**config.mk**
```make
export PLATFORM = ihp-sg13g2
export DESIGN_NAME = fifo_nibble_uart_tx
export DESIGN_NICKNAME = d
export VERILOG_FILES = /design/src/rtl/fifo_nibble_uart_tx.sv
export SDC_FILE = /design/constraint.sdc
export NUM_CORES = 1
export LEC_CHECK = 0
export BUFFER_PORTS_ARGS = -buffer_cell sg13g2_buf_2
export CORE_MARGIN = 20
export CORE_UTILIZATION = 40
export CTS_CLUSTER_DIAMETER = 40
export DETAILED_ROUTE_END_ITERATION = 8
export SYNTH_ARGS = -nofsm -noshare
export SYNTH_HDL_FRONTEND = slang
export SYNTH_SLANG_ARGS = --single-unit
```
**constraint.sdc**
```tcl
create_clock -name clk -period 1.2 [get_ports clk]
set_input_delay 0.06 -clock clk [delete_from_list [all_inputs] [get_ports clk]]
set_output_delay 0.06 -clock clk [all_outputs]
set_load 0.01 [all_outputs]
```
**src/rtl/fifo_nibble_uart_tx.sv**
```systemverilog
// Drains a nibble FIFO and pairs the nibbles into bytes, low nibble first.
// Each byte is sent LSB first as a UART 8N1 frame on tx.
module fifo_nibble_uart_tx #(
  parameter int WIDTH        = 4,
  parameter int CLKS_PER_BIT = 16
) (
  input  logic             clk,
  input  logic             rst_n,
  input  logic             fifo_empty,
  input  logic [WIDTH-1:0] fifo_rdata,
  output logic             fifo_rd,
  output logic             tx,
  output logic             busy,
  output logic             tx_done,
  output logic [7:0]       frame_cnt
);

  localparam int BW = 2 * WIDTH;
  localparam int TW = (CLKS_PER_BIT > 1) ? $clog2(CLKS_PER_BIT) : 1;
  localparam int IW = (BW > 1) ? $clog2(BW) : 1;

  typedef enum logic [2:0] {S_IDLE, S_WAIT_HI, S_START, S_DATA, S_STOP} state_t;

  state_t          r_state, w_state_nxt;
  logic [TW-1:0]   r_timer;
  logic [IW-1:0]   r_idx, w_idx_nxt;
  logic [BW-1:0]   r_byte;
  logic            r_rd_q;
  logic            r_tx;
  logic            r_tx_done;
  logic [7:0]      r_frame_cnt;
  logic            w_bit_end;
  logic            w_tx_nxt;

  assign w_bit_end = (r_timer == TW'(CLKS_PER_BIT - 1));

  // rd_q blocks a second pop until the FIFO's empty flag has caught up.
  assign fifo_rd   = rst_n && (r_state == S_IDLE || r_state == S_WAIT_HI) &&
                     !fifo_empty && !r_rd_q;
  assign busy      = (r_state != S_IDLE);
  assign tx        = r_tx;
  assign tx_done   = r_tx_done;
  assign frame_cnt = r_frame_cnt;

  always_ff @(posedge clk or negedge rst_n) begin
    if (!rst_n) r_state <= S_IDLE;
    else        r_state <= w_state_nxt;
  end

  always_comb begin
    w_state_nxt = r_state;
    w_idx_nxt   = r_idx;
    case (r_state)
      S_IDLE:    if (fifo_rd) w_state_nxt = S_WAIT_HI;
      S_WAIT_HI: if (fifo_rd) w_state_nxt = S_START;
      S_START: if (w_bit_end) begin
        w_state_nxt = S_DATA;
        w_idx_nxt   = '0;
      end
      S_DATA: if (w_bit_end) begin
        if (r_idx == IW'(BW - 1)) w_state_nxt = S_STOP;
        else                      w_idx_nxt   = r_idx + IW'(1);
      end
      S_STOP:  if (w_bit_end) w_state_nxt = S_IDLE;
      default: w_state_nxt = S_IDLE;
    endcase
  end

  // tx is registered from the next state so the start bit appears the cycle after the high pop.
  always_comb begin
    w_tx_nxt = 1'b1;
    if (w_state_nxt == S_START)     w_tx_nxt = 1'b0;
    else if (w_state_nxt == S_DATA) w_tx_nxt = r_byte[w_idx_nxt];
  end

  always_ff @(posedge clk or negedge rst_n) begin
    if (!rst_n) begin
      r_timer     <= '0;
      r_idx       <= '0;
      r_byte      <= '0;
      r_rd_q      <= 1'b0;
      r_tx        <= 1'b1;
      r_tx_done   <= 1'b0;
      r_frame_cnt <= '0;
    end else begin
      r_rd_q    <= fifo_rd;
      r_tx      <= w_tx_nxt;
      r_idx     <= w_idx_nxt;
      r_tx_done <= 1'b0;
      if ((r_state == S_START || r_state == S_DATA || r_state == S_STOP) && !w_bit_end)
        r_timer <= r_timer + TW'(1);
      else
        r_timer <= '0;
      if (fifo_rd && r_state == S_IDLE)    r_byte[WIDTH-1:0]  <= fifo_rdata;
      if (fifo_rd && r_state == S_WAIT_HI) r_byte[BW-1:WIDTH] <= fifo_rdata;
      if (r_state == S_STOP && w_bit_end) begin
        r_tx_done   <= 1'b1;
        r_frame_cnt <= r_frame_cnt + 8'd1;
      end
    end
  end

endmodule

```
* Word level (Yosys, flattened, before mapping) *
Cells that the tools add are included.

word-level totals
  output and inout port bits = 12
  logic and storage cells = 53
  input port bits = 7
  register bits after elaboration = 29

operators by class
  $lt $le $gt $ge = 1
  equality and inequality tests = 8
  reduce and logical (&&, ||, !) cells = 15
  multiplexer cells = 17
  add/sub/neg operators = 3

operators with widths
  kind                   number
  $mux W3                9
  $pmux W3 S5            1
  $eq A3 B2 Y1 const B   4
  $add A8 B1 Y8 const B  1
  $logic_and A1 B1 Y1    7
  $eq A3 B3 Y1 const B   2
  $pmux W3 S2            1
  $add A4 B1 Y4 const B  1
  $eq A4 B4 Y1 const B   1
  $lt A3 B4 Y1 const B   1
  $mux W1                4
  $mux W4                1
  $add A3 B1 Y3 const B  1
  $bmux W1 S3            1
  $eq A3 B1 Y1 const B   1
  $logic_not A1 Y1       3
  $logic_not A3 Y1       1
  $logic_or A1 B1 Y1     3
  $reduce_bool A3 Y1     1

* Depth between registers and ports, before layout *
Gate-level depths: netlist of run 1.

  depth in word-level cells = 10
  gate-level depth with buffers = 7
  gate-level depth less buffers = 6

* Worst setup path after synthesis of run 1 *
No wires, ideal clock.

  path type = register to register
  start point = register r_timer[1]
  end point = register r_frame_cnt[7] (netlist: frame_cnt[7])
  period minus slack after synthesis = 1208 ps
  data required time = 1077 ps
  cell stages (with the launch flop) = 8
  buffers on the path = 1
  setup time = 123 ps
  arrival = 1085 ps
  setup slack = -8 ps
  cells stage by stage = dfrbpq_1 nand4_1 buf_4 nor3_2 and4_1 and2_2 nand3_1 xnor2_1

on the way
  word-level cells in the longest chain between the ends = 2

ends and longest elaborated chain
  item                    line  RTL
  start, declared         25    logic [TW-1:0] r_timer;
  start signal, assigned  91    r_timer <= r_timer + TW'(1);
  $eq A4 B4 Y1            35    assign w_bit_end = (r_timer == TW'(CLKS_PER_BIT - 1));
  $logic_and A1 B1 Y1     96    if (r_state == S_STOP && w_bit_end) begin
  end signal, assigned    98    r_frame_cnt <= r_frame_cnt + 8'd1;
  end, declared           31    logic [7:0] r_frame_cnt;

No other way between the ends.
A chain may end at the register's enable or synchronous reset.

* Worst setup path after layout of run 1 *
  start point = register r_timer[3]
  end point = register r_tx (netlist: tx)

on the way
  word-level cells in the longest chain between the ends = 7
  elaborated cells on any way between the ends = 14
  those cells by class = 3 x eq/ne; 11 x mux

ends and longest elaborated chain
  item                             line    RTL
  $eq A4 B4 Y1 *                   35
  $mux W3 (on tied branches)       60, 56
  $pmux W3 S2 *                    53      case (r_state)
  named net w_idx_nxt[1]           26      logic [IW-1:0] r_idx, w_idx_nxt;
  $bmux W1 S3 *                    73      else if (w_state_nxt == S_DATA) w_tx_nxt = r_byte[w_idx_nxt];
  $mux W1 (not written as such) *  73
  $mux W1 *                        73
  $mux W1 *                        72      if (w_state_nxt == S_START) w_tx_nxt = 1'b0;
  end signal, assigned             87      r_tx <= w_tx_nxt;
  end, declared                    29      logic r_tx;

The timed path passes the listed nets; every way through them passes the cells marked *. The select of a mux whose other input is x is not followed.

==> flow_summary.yaml, run 1 <==
setup_path:
  end_kind: "flip-flop"
  start_kind: "flip-flop"
  crit_path_top_delay_cell: "and4_1"
  crit_type: "reg -> reg"
  cp_cell_sequence: "buf_1 -> and4_1 -> nand3_1 -> a22oi_1 -> nand2_1 -> a221oi_1 -> a221oi_1"
  critPathArrivalTime_ns: 1.24
  rrSetupSlack_ns: 0.05
  path_buf_inv: 1
  cp.required_ns: 1.29
  crit_top_cell: "a221oi_1"
  critPathTopFamily: "compound AO/OA/AOI/OAI gates"
  cpPeakStageDelay_ns: 0.20
  cp_max_fo: 4
sta:
  fmax_mhz: 866
  finClkSkew_ns: 0.00426
  tightest_slew_ns: 0.228
  rsz0062_at_grt: "yes"
  post-route-period-util_pct: 96.2
  finalMaxSlewViolations: 0
  finalHoldViolations: 0
  hold_ws_ns: 0.0371
  slew_headroom_pct: 90.9
  drv_fanout: 0
  setup_viol: 0
  fin_crit_ns: 1.15
cts:
  clkSlewWorstSetupHoldPaths_ns: 0.04
  h-tree-depth: 3
  cts_made_buffers: 9
  insertion_delay_ns: 0.22
  cts_sinks: 29
  cts_hold_buf: 0
  cts.path.max_buffers: 2
  root_buffer: "buf_4"
  cts_tree: "done"
die:
  initial_core_util_pct: 42.3
  die_w_um: 119
  rows: 20
  core_um2: 5950
  dieArea_um2: 14200
  die_y_um: 119
  ioPinCount: 19
  num_tap_cells: 0
pwr:
  clkPwrFrac_pct: 27.2
  pwr_density_cell_nw_per_um2: 633
  p_switching_mw: 0.271
  leakage_nw: 202
  sw_frac_of_total_pct: 14.5
  p_total_mw: 1.87
  peakVddDrop_mv: 4.12
  p_comb_share_pct: 3.1
  power_frac_seq_pct: 69.7
  p_int_mw: 1.60
hold_path:
  hp-class: "in -> reg"
synth:
  synthFlopType: "dfrbpq_1"
  avgSynthCellArea_um2: 18.8
  syn_inst: 134
  synth-seq-cells: 29
  syn_nets: 141
  yosysSeqAreaShare_pct: 56.4
  synthDistinctLibCells: 27
  yosys_warnings: 1
  syn-cell-area_um2: 2520
route:
  drt_first_pass_iters: 4
  wl_um: 4210
  wl_per_cell_um: 23.2
  avgViaCountPerCell: 6.18
  ant_nets: 0
  drtIter0Drc: 61
  dr_total_vias: 1119
  drc_errors: 0
layout:
  layout_common_cells: "28 x dfrbpq_1, 24 x buf_2, 16 x nand2_1, 14 x buf_1"
  layout-drive-gt1-share_pct: 21.0
  syn_to_final_growth_pct: 17.5
  n_antenna_cell: 0
  fin_area_um2: 2960
  final_nets: 187
  layout_commonest_cell: "dfrbpq_1"
grt:
  grt_util_all_layers_pct: 4.50
  antenna_found_initial: 0
  grt_max_degree: 9
  grt_pass1_vias: 1150
  grt_pass1_wl_um: 6860
  grt_overflow_total: 0
status:
  status: "completed"
run:
  maxCapViolCount: 0
place:
  gp_congestion: 0.483
  hpwl_um: 3290
  dpl_cell_area_um2: 2800
  io_buffers: 18
[path summary, 6_finish.rpt]
kind / start / end / cells after the start
min: fifo_rdata[0] / r_byte[4] / 2
max in group asynchronous: rst_n / tx_done / 3
min in group asynchronous: rst_n / r_byte[1] / 1
max reg2reg: r_timer[3] / tx / 7
max: r_timer[3] / tx / 7
min reg2reg: frame_cnt[4] / frame_cnt[4] / 1
[cell usage after synthesis (4+ instances only)]
library cell / n / area, um2
nand2b_1: 4 / 36.3
xnor2_1: 6 / 87.1
dfrbpq_1: 29 / 1420
nor3_1: 4 / 36.3
o21ai_1: 7 / 63.5
xor2_1: 5 / 72.6
nand2_1: 16 / 116
mux2_1: 10 / 181
nor2_1: 9 / 65.3
a21oi_1: 7 / 63.5
nand3_1: 4 / 36.3
inv_1: 5 / 27.2
[through the flow]
stage	instances	TNS [ns]	setup slack, ns	utilization (%)
floorplan	134	0	0.0105	-
global placement	169	0	0.0401	47.0
detailed placement	169	0	0.0194	47.0
CTS	181	0	0.00153	49.5
global route	181	-0.0611	-0.0518	49.7
finish	181	0	0.0455	49.7
[area by class of cell]
type,count,area [um2]
clock buffers,9,131
flip-flops and latches,29,1420
clock inverters,3,16.3
inverters,5,27.2
multi-input cells,97,1040
repair buffers,38,319
fillers,335,2990
[metal layers]
layer | GRT usage (%) | routed length, um | share of wire [%] | vias to the layer above
Metal5 | 0 | 0 | 0 | -
Metal4 | 0.136 | 117 | 2.8 | 0
Metal3 | 6.99 | 1860 | 44 | 25
Metal2 | 11.5 | 2220 | 53 | 508
Metal1 | - | - | - | 586
[worst reg2reg max path: stages, from the launching register on]
cell	delay (ns)
dfrbpq_1	0.18
buf_1	0.10
and4_1	0.20
nand3_1	0.08
a22oi_1	0.17
nand2_1	0.09
a221oi_1	0.14
a221oi_1	0.07
[logic make-up after synthesis]
logic type	synth area share (%)
and+or+nand+nor	19.8
DFF	56.4
AOI/OAI and AO/OA	7.99
xor gates and xnor gates	6.34
muxes	7.20
buffers and inverters	2.23
[registers in the layout, indices dropped and copies added (netlist names)]
register   flops
tx             1
r_idx          3
r_state        3
r_timer        4
r_rd_q         1
r_byte         8
tx_done        1
frame_cnt      8
[power by group through the flow]
stage	Combinational [mW]	Clock [mW]	Sequential (mW)
floorplan	0.0266	0	1.32
global placement	0.0548	0	1.32
detailed placement	0.0577	0	1.32
CTS	0.0581	0.524	1.30
global route	0.0639	0.563	1.30
finish	0.0580	0.510	1.30
[what timing repair did]
item,CTS,global route
gates resized for setup,0,8
setup buffers,0,0
endpoints found under the hold margin,0,0
pin swaps,1,7
cloned,0,0
setup endpoints to repair,1,2
No activity file was read; power rests on OpenSTA's default activity.
==> run 2: changes to the inputs <==
--- a/config.mk
+++ b/config.mk
@@ -10,6 +10,7 @@
 export CORE_UTILIZATION = 40
 export CTS_CLUSTER_DIAMETER = 40
 export DETAILED_ROUTE_END_ITERATION = 8
+export REMOVE_ABC_BUFFERS = 1
 export SYNTH_ARGS = -nofsm -noshare
 export SYNTH_HDL_FRONTEND = slang
 export SYNTH_SLANG_ARGS = --single-unit
==> run 2 against run 1 <==
Effect of this change: the run now ends with setup timing unresolved; sequential power hardly changed; via count is 2.1% higher; register-to-register slack worse by 0.06 ns; worst setup slack worse by 0.058 ns.
==> flow_summary.yaml, run 2 (synthesis results as in run 1) <==
status:
  status: "finished, violations left"
  violations: "setup timing"
layout:
  nFillCells: 334
  final_nets: 194
  utilization_pct: 51.2
  layout_common_cells: "27 x dfrbpq_1, 24 x buf_2, 20 x buf_1, 16 x nand2_1"
  layout_commonest_cell: "dfrbpq_1"
  n_antenna_cell: 0
  layout-drive-gt1-share_pct: 22.9
  syn_to_final_growth_pct: 21.0
  fin_area_um2: 3050
setup_path:
  start_kind: "flip-flop"
  crit_top_cell: "buf_2"
  path_buf_inv: 2
  cp_cell_sequence: "nand4_1 -> buf_2 -> nor2_2 -> buf_2 -> a21oi_1 -> or3_1 -> a22oi_1 -> a221oi_1"
  cpPeakStageDelay_ns: 0.20
  end_kind: "flip-flop"
  critPathTopFamily: "simple AND/OR/NAND/NOR gates"
  crit_type: "reg -> reg"
  cp_max_fo: 4
  crit_path_top_delay_cell: "dfrbpq_2"
  cp.required_ns: 1.28
  critPathArrivalTime_ns: 1.30
sta:
  slew_headroom_pct: 90.8
  fin_crit_ns: 1.21
  finalMaxSlewViolations: 0
  finalHoldViolations: 0
  fin_ws_ns: -0.0122
  finClkSkew_ns: 0.00449
  post-route-period-util_pct: 101
  setup_viol: 1
  fmax_mhz: 825
  timing.setup.tns_ns: -0.0122
  rsz0062_at_grt: "yes"
  tightest_slew_ns: 0.231
  drv_fanout: 0
  hold_ws_ns: 0.0425
pwr:
  pwr_density_cell_nw_per_um2: 613
  power_frac_seq_pct: 70.0
  p_int_mw: 1.60
  clkPwrFrac_pct: 26.9
  peakVddDrop_mv: 4.58
  sw_frac_of_total_pct: 14.2
  p_switching_mw: 0.265
  p_comb_share_pct: 3.1
  leakage_nw: 198
route:
  wl_um: 4380
  drtIter0Drc: 49
  wl_per_cell_um: 23.3
  drc_errors: 0
  drt_first_pass_iters: 4
  avgViaCountPerCell: 6.07
  dr_total_vias: 1142
  ant_nets: 0
grt:
  grtUsagemetal2_pct: 12.4
  grt_pass1_wl_um: 7030
  top_usage_layer: "Metal2"
  grt_util_all_layers_pct: 4.72
  grt_overflow_total: 0
  grtUsagemetal3_pct: 7.11
  use_metal4_pct: 0.136
  antenna_found_initial: 0
  grt_max_degree: 9
  grt_pass1_vias: 1175
cts:
  insertion_delay_ns: 0.22
  cts_sinks: 29
  clkSlewWorstSetupHoldPaths_ns: 0.04
  cts_tree: "done"
  root_buffer: "buf_4"
  cts.path.max_buffers: 2
  cts_made_buffers: 9
  h-tree-depth: 3
die:
  num_tap_cells: 0
  rows: 20
  die_y_um: 119
  initial_core_util_pct: 42.3
  die_w_um: 119
  ioPinCount: 19
  core_um2: 5950
  dieArea_um2: 14200
run:
  maxCapViolCount: 0
place:
  io_buffers: 18
  dpl_cell_area_um2: 2810
  gp_congestion: 0.481
  hpwl_um: 3200
hold_path:
  hp-class: "in -> reg"
==> run 2: path summary, 6_finish.rpt <==
kind	to	cells after the start	slack, ns	start
setup / recovery	tx	8	-0.01	r_timer[0]
hold / removal	r_byte[1]	2	0.04	fifo_rdata[1]
setup reg to reg	tx	8	-0.01	r_timer[0]
hold reg to reg	frame_cnt[7]	1	0.28	frame_cnt[7]
max in group asynchronous	r_timer[2]	3	0.65	rst_n
min in group asynchronous	r_byte[1]	1	0.05	rst_n
==> run 2: timing repair <==
action,CTS,global route
resized for setup,2,12
setup endpoints to repair,2,4
setup buffers,1,5
hold buffers,0,0
endpoints found under the hold margin,0,0
pin swaps,5,8
==> run 2: layer usage <==
layer	share of wire (%)	routed length [um]
Metal2	53	2300
Metal3	43	1890
Metal4	4.2	183
Metal5	0	0
==> run 2: final cells by class <==
| cell class | count | area, um2 | share of cell area, % |
|---|---|---|---|
| Sequential cell | 29 | 1420 | 46.7 |
| Multi-Input combinational cell | 97 | 1060 | 34.9 |
| Timing Repair Buffer | 45 | 386 | 12.7 |
| Clock buffer | 9 | 131 | 4.29 |
| Inverter | 5 | 27.2 | 0.893 |
| Clock inverter | 3 | 16.3 | 0.536 |
==> run 2: power by group through the flow <==
stage / combinational [mW] / clock, mW / sequential, mW
floorplan: 0.0243 / 0 / 1.32
global route: 0.0655 / 0.564 / 1.31
detailed placement: 0.0560 / 0 / 1.32
CTS: 0.0567 / 0.526 / 1.31
global placement: 0.0542 / 0 / 1.32
finish: 0.0582 / 0.502 / 1.31
==> run 2: through the flow <==
step | instances | power, mW | setup slack (ns)
2_1_floorplan | 131 | 1.34 | -0.181
3_3_place_gp | 170 | 1.37 | 0.0126
3_5_place_dp | 170 | 1.37 | -0.0101
4_1_cts | 183 | 1.89 | -0.00137
5_1_grt | 188 | 1.94 | -0.0994
6_report | 188 | 1.87 | -0.0122
==> run 3: changes to the inputs <==
--- a/config.mk
+++ b/config.mk
@@ -7,9 +7,11 @@
 export LEC_CHECK = 0
 export BUFFER_PORTS_ARGS = -buffer_cell sg13g2_buf_2
 export CORE_MARGIN = 20
-export CORE_UTILIZATION = 40
+export CORE_UTILIZATION = 56
 export CTS_CLUSTER_DIAMETER = 40
 export DETAILED_ROUTE_END_ITERATION = 8
+export GPL_TIMING_DRIVEN = 0
+export PLACE_DENSITY = 0.8
 export REMOVE_ABC_BUFFERS = 1
 export SYNTH_ARGS = -nofsm -noshare
 export SYNTH_HDL_FRONTEND = slang
==> constraint.sdc (replaced) <==
create_clock -name clk -period 1.3 [get_ports clk]
set_input_delay 0.065 -clock clk [delete_from_list [all_inputs] [get_ports clk]]
set_output_delay 0.065 -clock clk [all_outputs]
set_load 0.01 [all_outputs]
==> run 3 against run 2 <==
Effect of this change: the flow now finishes without violations; register-to-register slack improved by 0.07 ns; design area fell by 4.7%; non-clock buffer count fell by 9; highest routed layer unchanged; largest power group unchanged; first-iteration DRC count rose by 63%; hold slack got worse by 0.0077 ns; sequential power fell by 8%; die area fell by 20%; worst setup slack improved by 0.072 ns; total power fell by 15%.
==> flow_summary.yaml, run 3 (synthesis results as in run 1) <==
setup_path:
  critPathArrivalTime_ns: 1.34
  rrSetupSlack_ns: 0.06
  crit_top_cell: "buf_1"
  regToRegStartpoint: "r_timer[1]"
  end_kind: "flip-flop"
  crit_type: "reg -> reg"
  cp_max_fo: 5
  cp-endpoint: "tx"
  start_kind: "flip-flop"
  cpPeakStageDelay_ns: 0.22
  cp.required_ns: 1.40
  setup.worst_path.start: "r_timer[1]"
  reg2reg_depth: 9
  rr_endpoint: "tx"
  cp_cell_sequence: "nand4_1 -> buf_2 -> nor2_2 -> buf_1 -> buf_1 -> a21oi_1 -> or3_1 -> a22oi_1 -> a221oi_1"
  crit_path_top_delay_cell: "dfrbpq_2"
grt:
  grt_pass1_wl_um: 6360
  grt_overflow_total: 0
  grtUsagemetal3_pct: 8.03
  use_metal4_pct: 0
  grt_pass1_vias: 1117
  grtUsagemetal2_pct: 14.0
  top_usage_layer: "Metal2"
  grt_max_degree: 9
  antenna_found_initial: 0
  grt_util_all_layers_pct: 5.31
pwr:
  p_switching_mw: 0.230
  peakVddDrop_mv: 5.28
  pwr_density_cell_nw_per_um2: 548
  leakage_nw: 103
  clkPwrFrac_pct: 20.9
  p_comb_share_pct: 3.5
  power_frac_seq_pct: 75.6
  p_total_mw: 1.59
  p_int_mw: 1.36
  sw_frac_of_total_pct: 14.4
die:
  ioPinCount: 19
  die_y_um: 107
  rows: 17
  num_tap_cells: 0
  dieArea_um2: 11500
  initial_core_util_pct: 58.7
  die_w_um: 107
  core_um2: 4290
place:
  io_buffers: 18
  hpwl_um: 2980
  gp_congestion: 0.498
  dpl_cell_area_um2: 2700
  post-place-ws_ns: -0.287
  place_inst: 156
cts:
  cts.path.max_buffers: 2
  cts_made_buffers: 9
  root_buffer: "buf_2"
  cts_sinks: 29
  insertion_delay_ns: 0.23
  h-tree-depth: 3
  clkSlewWorstSetupHoldPaths_ns: 0.05
  cts_tree: "done"
layout:
  fin_area_um2: 2900
  syn_to_final_growth_pct: 15.3
  final_nets: 185
  layout_commonest_cell: "buf_2"
  layout_common_cells: "29 x buf_2, 25 x dfrbpq_1, 16 x nand2_1, 15 x buf_1"
  layout-drive-gt1-share_pct: 21.2
  n_antenna_cell: 0
  final_cell_count_no_fill: 179
  utilization_pct: 67.8
  nFillCells: 198
sta:
  fmax_mhz: 806
  tightest_slew_ns: 0.228
  finalHoldViolations: 0
  finClkSkew_ns: 0.00444
  fin_ws_ns: 0.0594
  timing.setup.tns_ns: 0
  setup_viol: 0
  fin_crit_ns: 1.24
  slew_headroom_pct: 90.9
  hold_ws_ns: 0.0348
  finalMaxSlewViolations: 0
  post-route-period-util_pct: 95.4
  drv_fanout: 0
route:
  ant_nets: 0
  drc_errors: 0
  dr_total_vias: 1105
  avgViaCountPerCell: 6.17
  wl_um: 3970
  drtIter0Drc: 80
  drt_first_pass_iters: 4
  wl_per_cell_um: 22.2
hold_path:
  hp-class: "in -> reg"
run:
  maxCapViolCount: 0
status:
  status: "completed"
==> run 3: worst min path at each step <==
stage	start	endpoint	slack (ns)	cells after the start
6_report	fifo_rdata[2]	r_byte[6]	0.03	2
5_1_grt	fifo_rdata[1]	r_byte[1]	0.003	2
4_1_cts	fifo_rdata[2]	r_byte[6]	0.03	2
3_5_place_dp	fifo_empty	r_rd_q	0.24	2
3_3_place_gp	fifo_empty	r_rd_q	0.23	2
2_1_floorplan	rst_n	frame_cnt[0]	0.16	0
==> run 3: layer usage <==
layer | share of wire (%) | wire (um)
Metal5 | 0 | 0
Metal4 | 3.8 | 150
Metal3 | 43 | 1710
Metal2 | 53 | 2110
==> run 3: what timing repair did <==
item | CTS | global route
pin swaps | 1 | 3
resized for setup | 0 | 7
setup endpoints to repair | 5 | 2
endpoints found under the hold margin | 1 | 0
setup buffers | 3 | 7
hold buffers | 1 | 0
==> run 3: worst max-delay path, delay by kind of cell (launching register included) <==
family	cells	cell delay [ns]
flip-flops	1	0.22
AO/OA/AOI/OAI	3	0.23
AND/OR/NAND/NOR	3	0.37
buffers and inverters	3	0.31
==> run 3: area by class of cell <==
| class | instances | area [um2] | area share, % |
|---|---|---|---|
| sequential | 29 | 1430 | 49.2 |
| clock buffer | 9 | 81.6 | 2.81 |
| inverter | 5 | 29.0 | 0.999 |
| timing repair buffer | 36 | 307 | 10.6 |
| multi-input combinational | 97 | 1040 | 35.9 |
| clock inverter | 3 | 16.3 | 0.562 |
==> run 3: power by group through the flow <==
stage                     Clock (mW)  Sequential [mW]  Combinational [mW]
after floorplan                    0             1.22              0.0224
after global placement             0             1.22              0.0453
after detailed placement           0             1.22              0.0528
after CTS                      0.341             1.20              0.0550
after global routing           0.381             1.20              0.0615
final                          0.333             1.20              0.0558
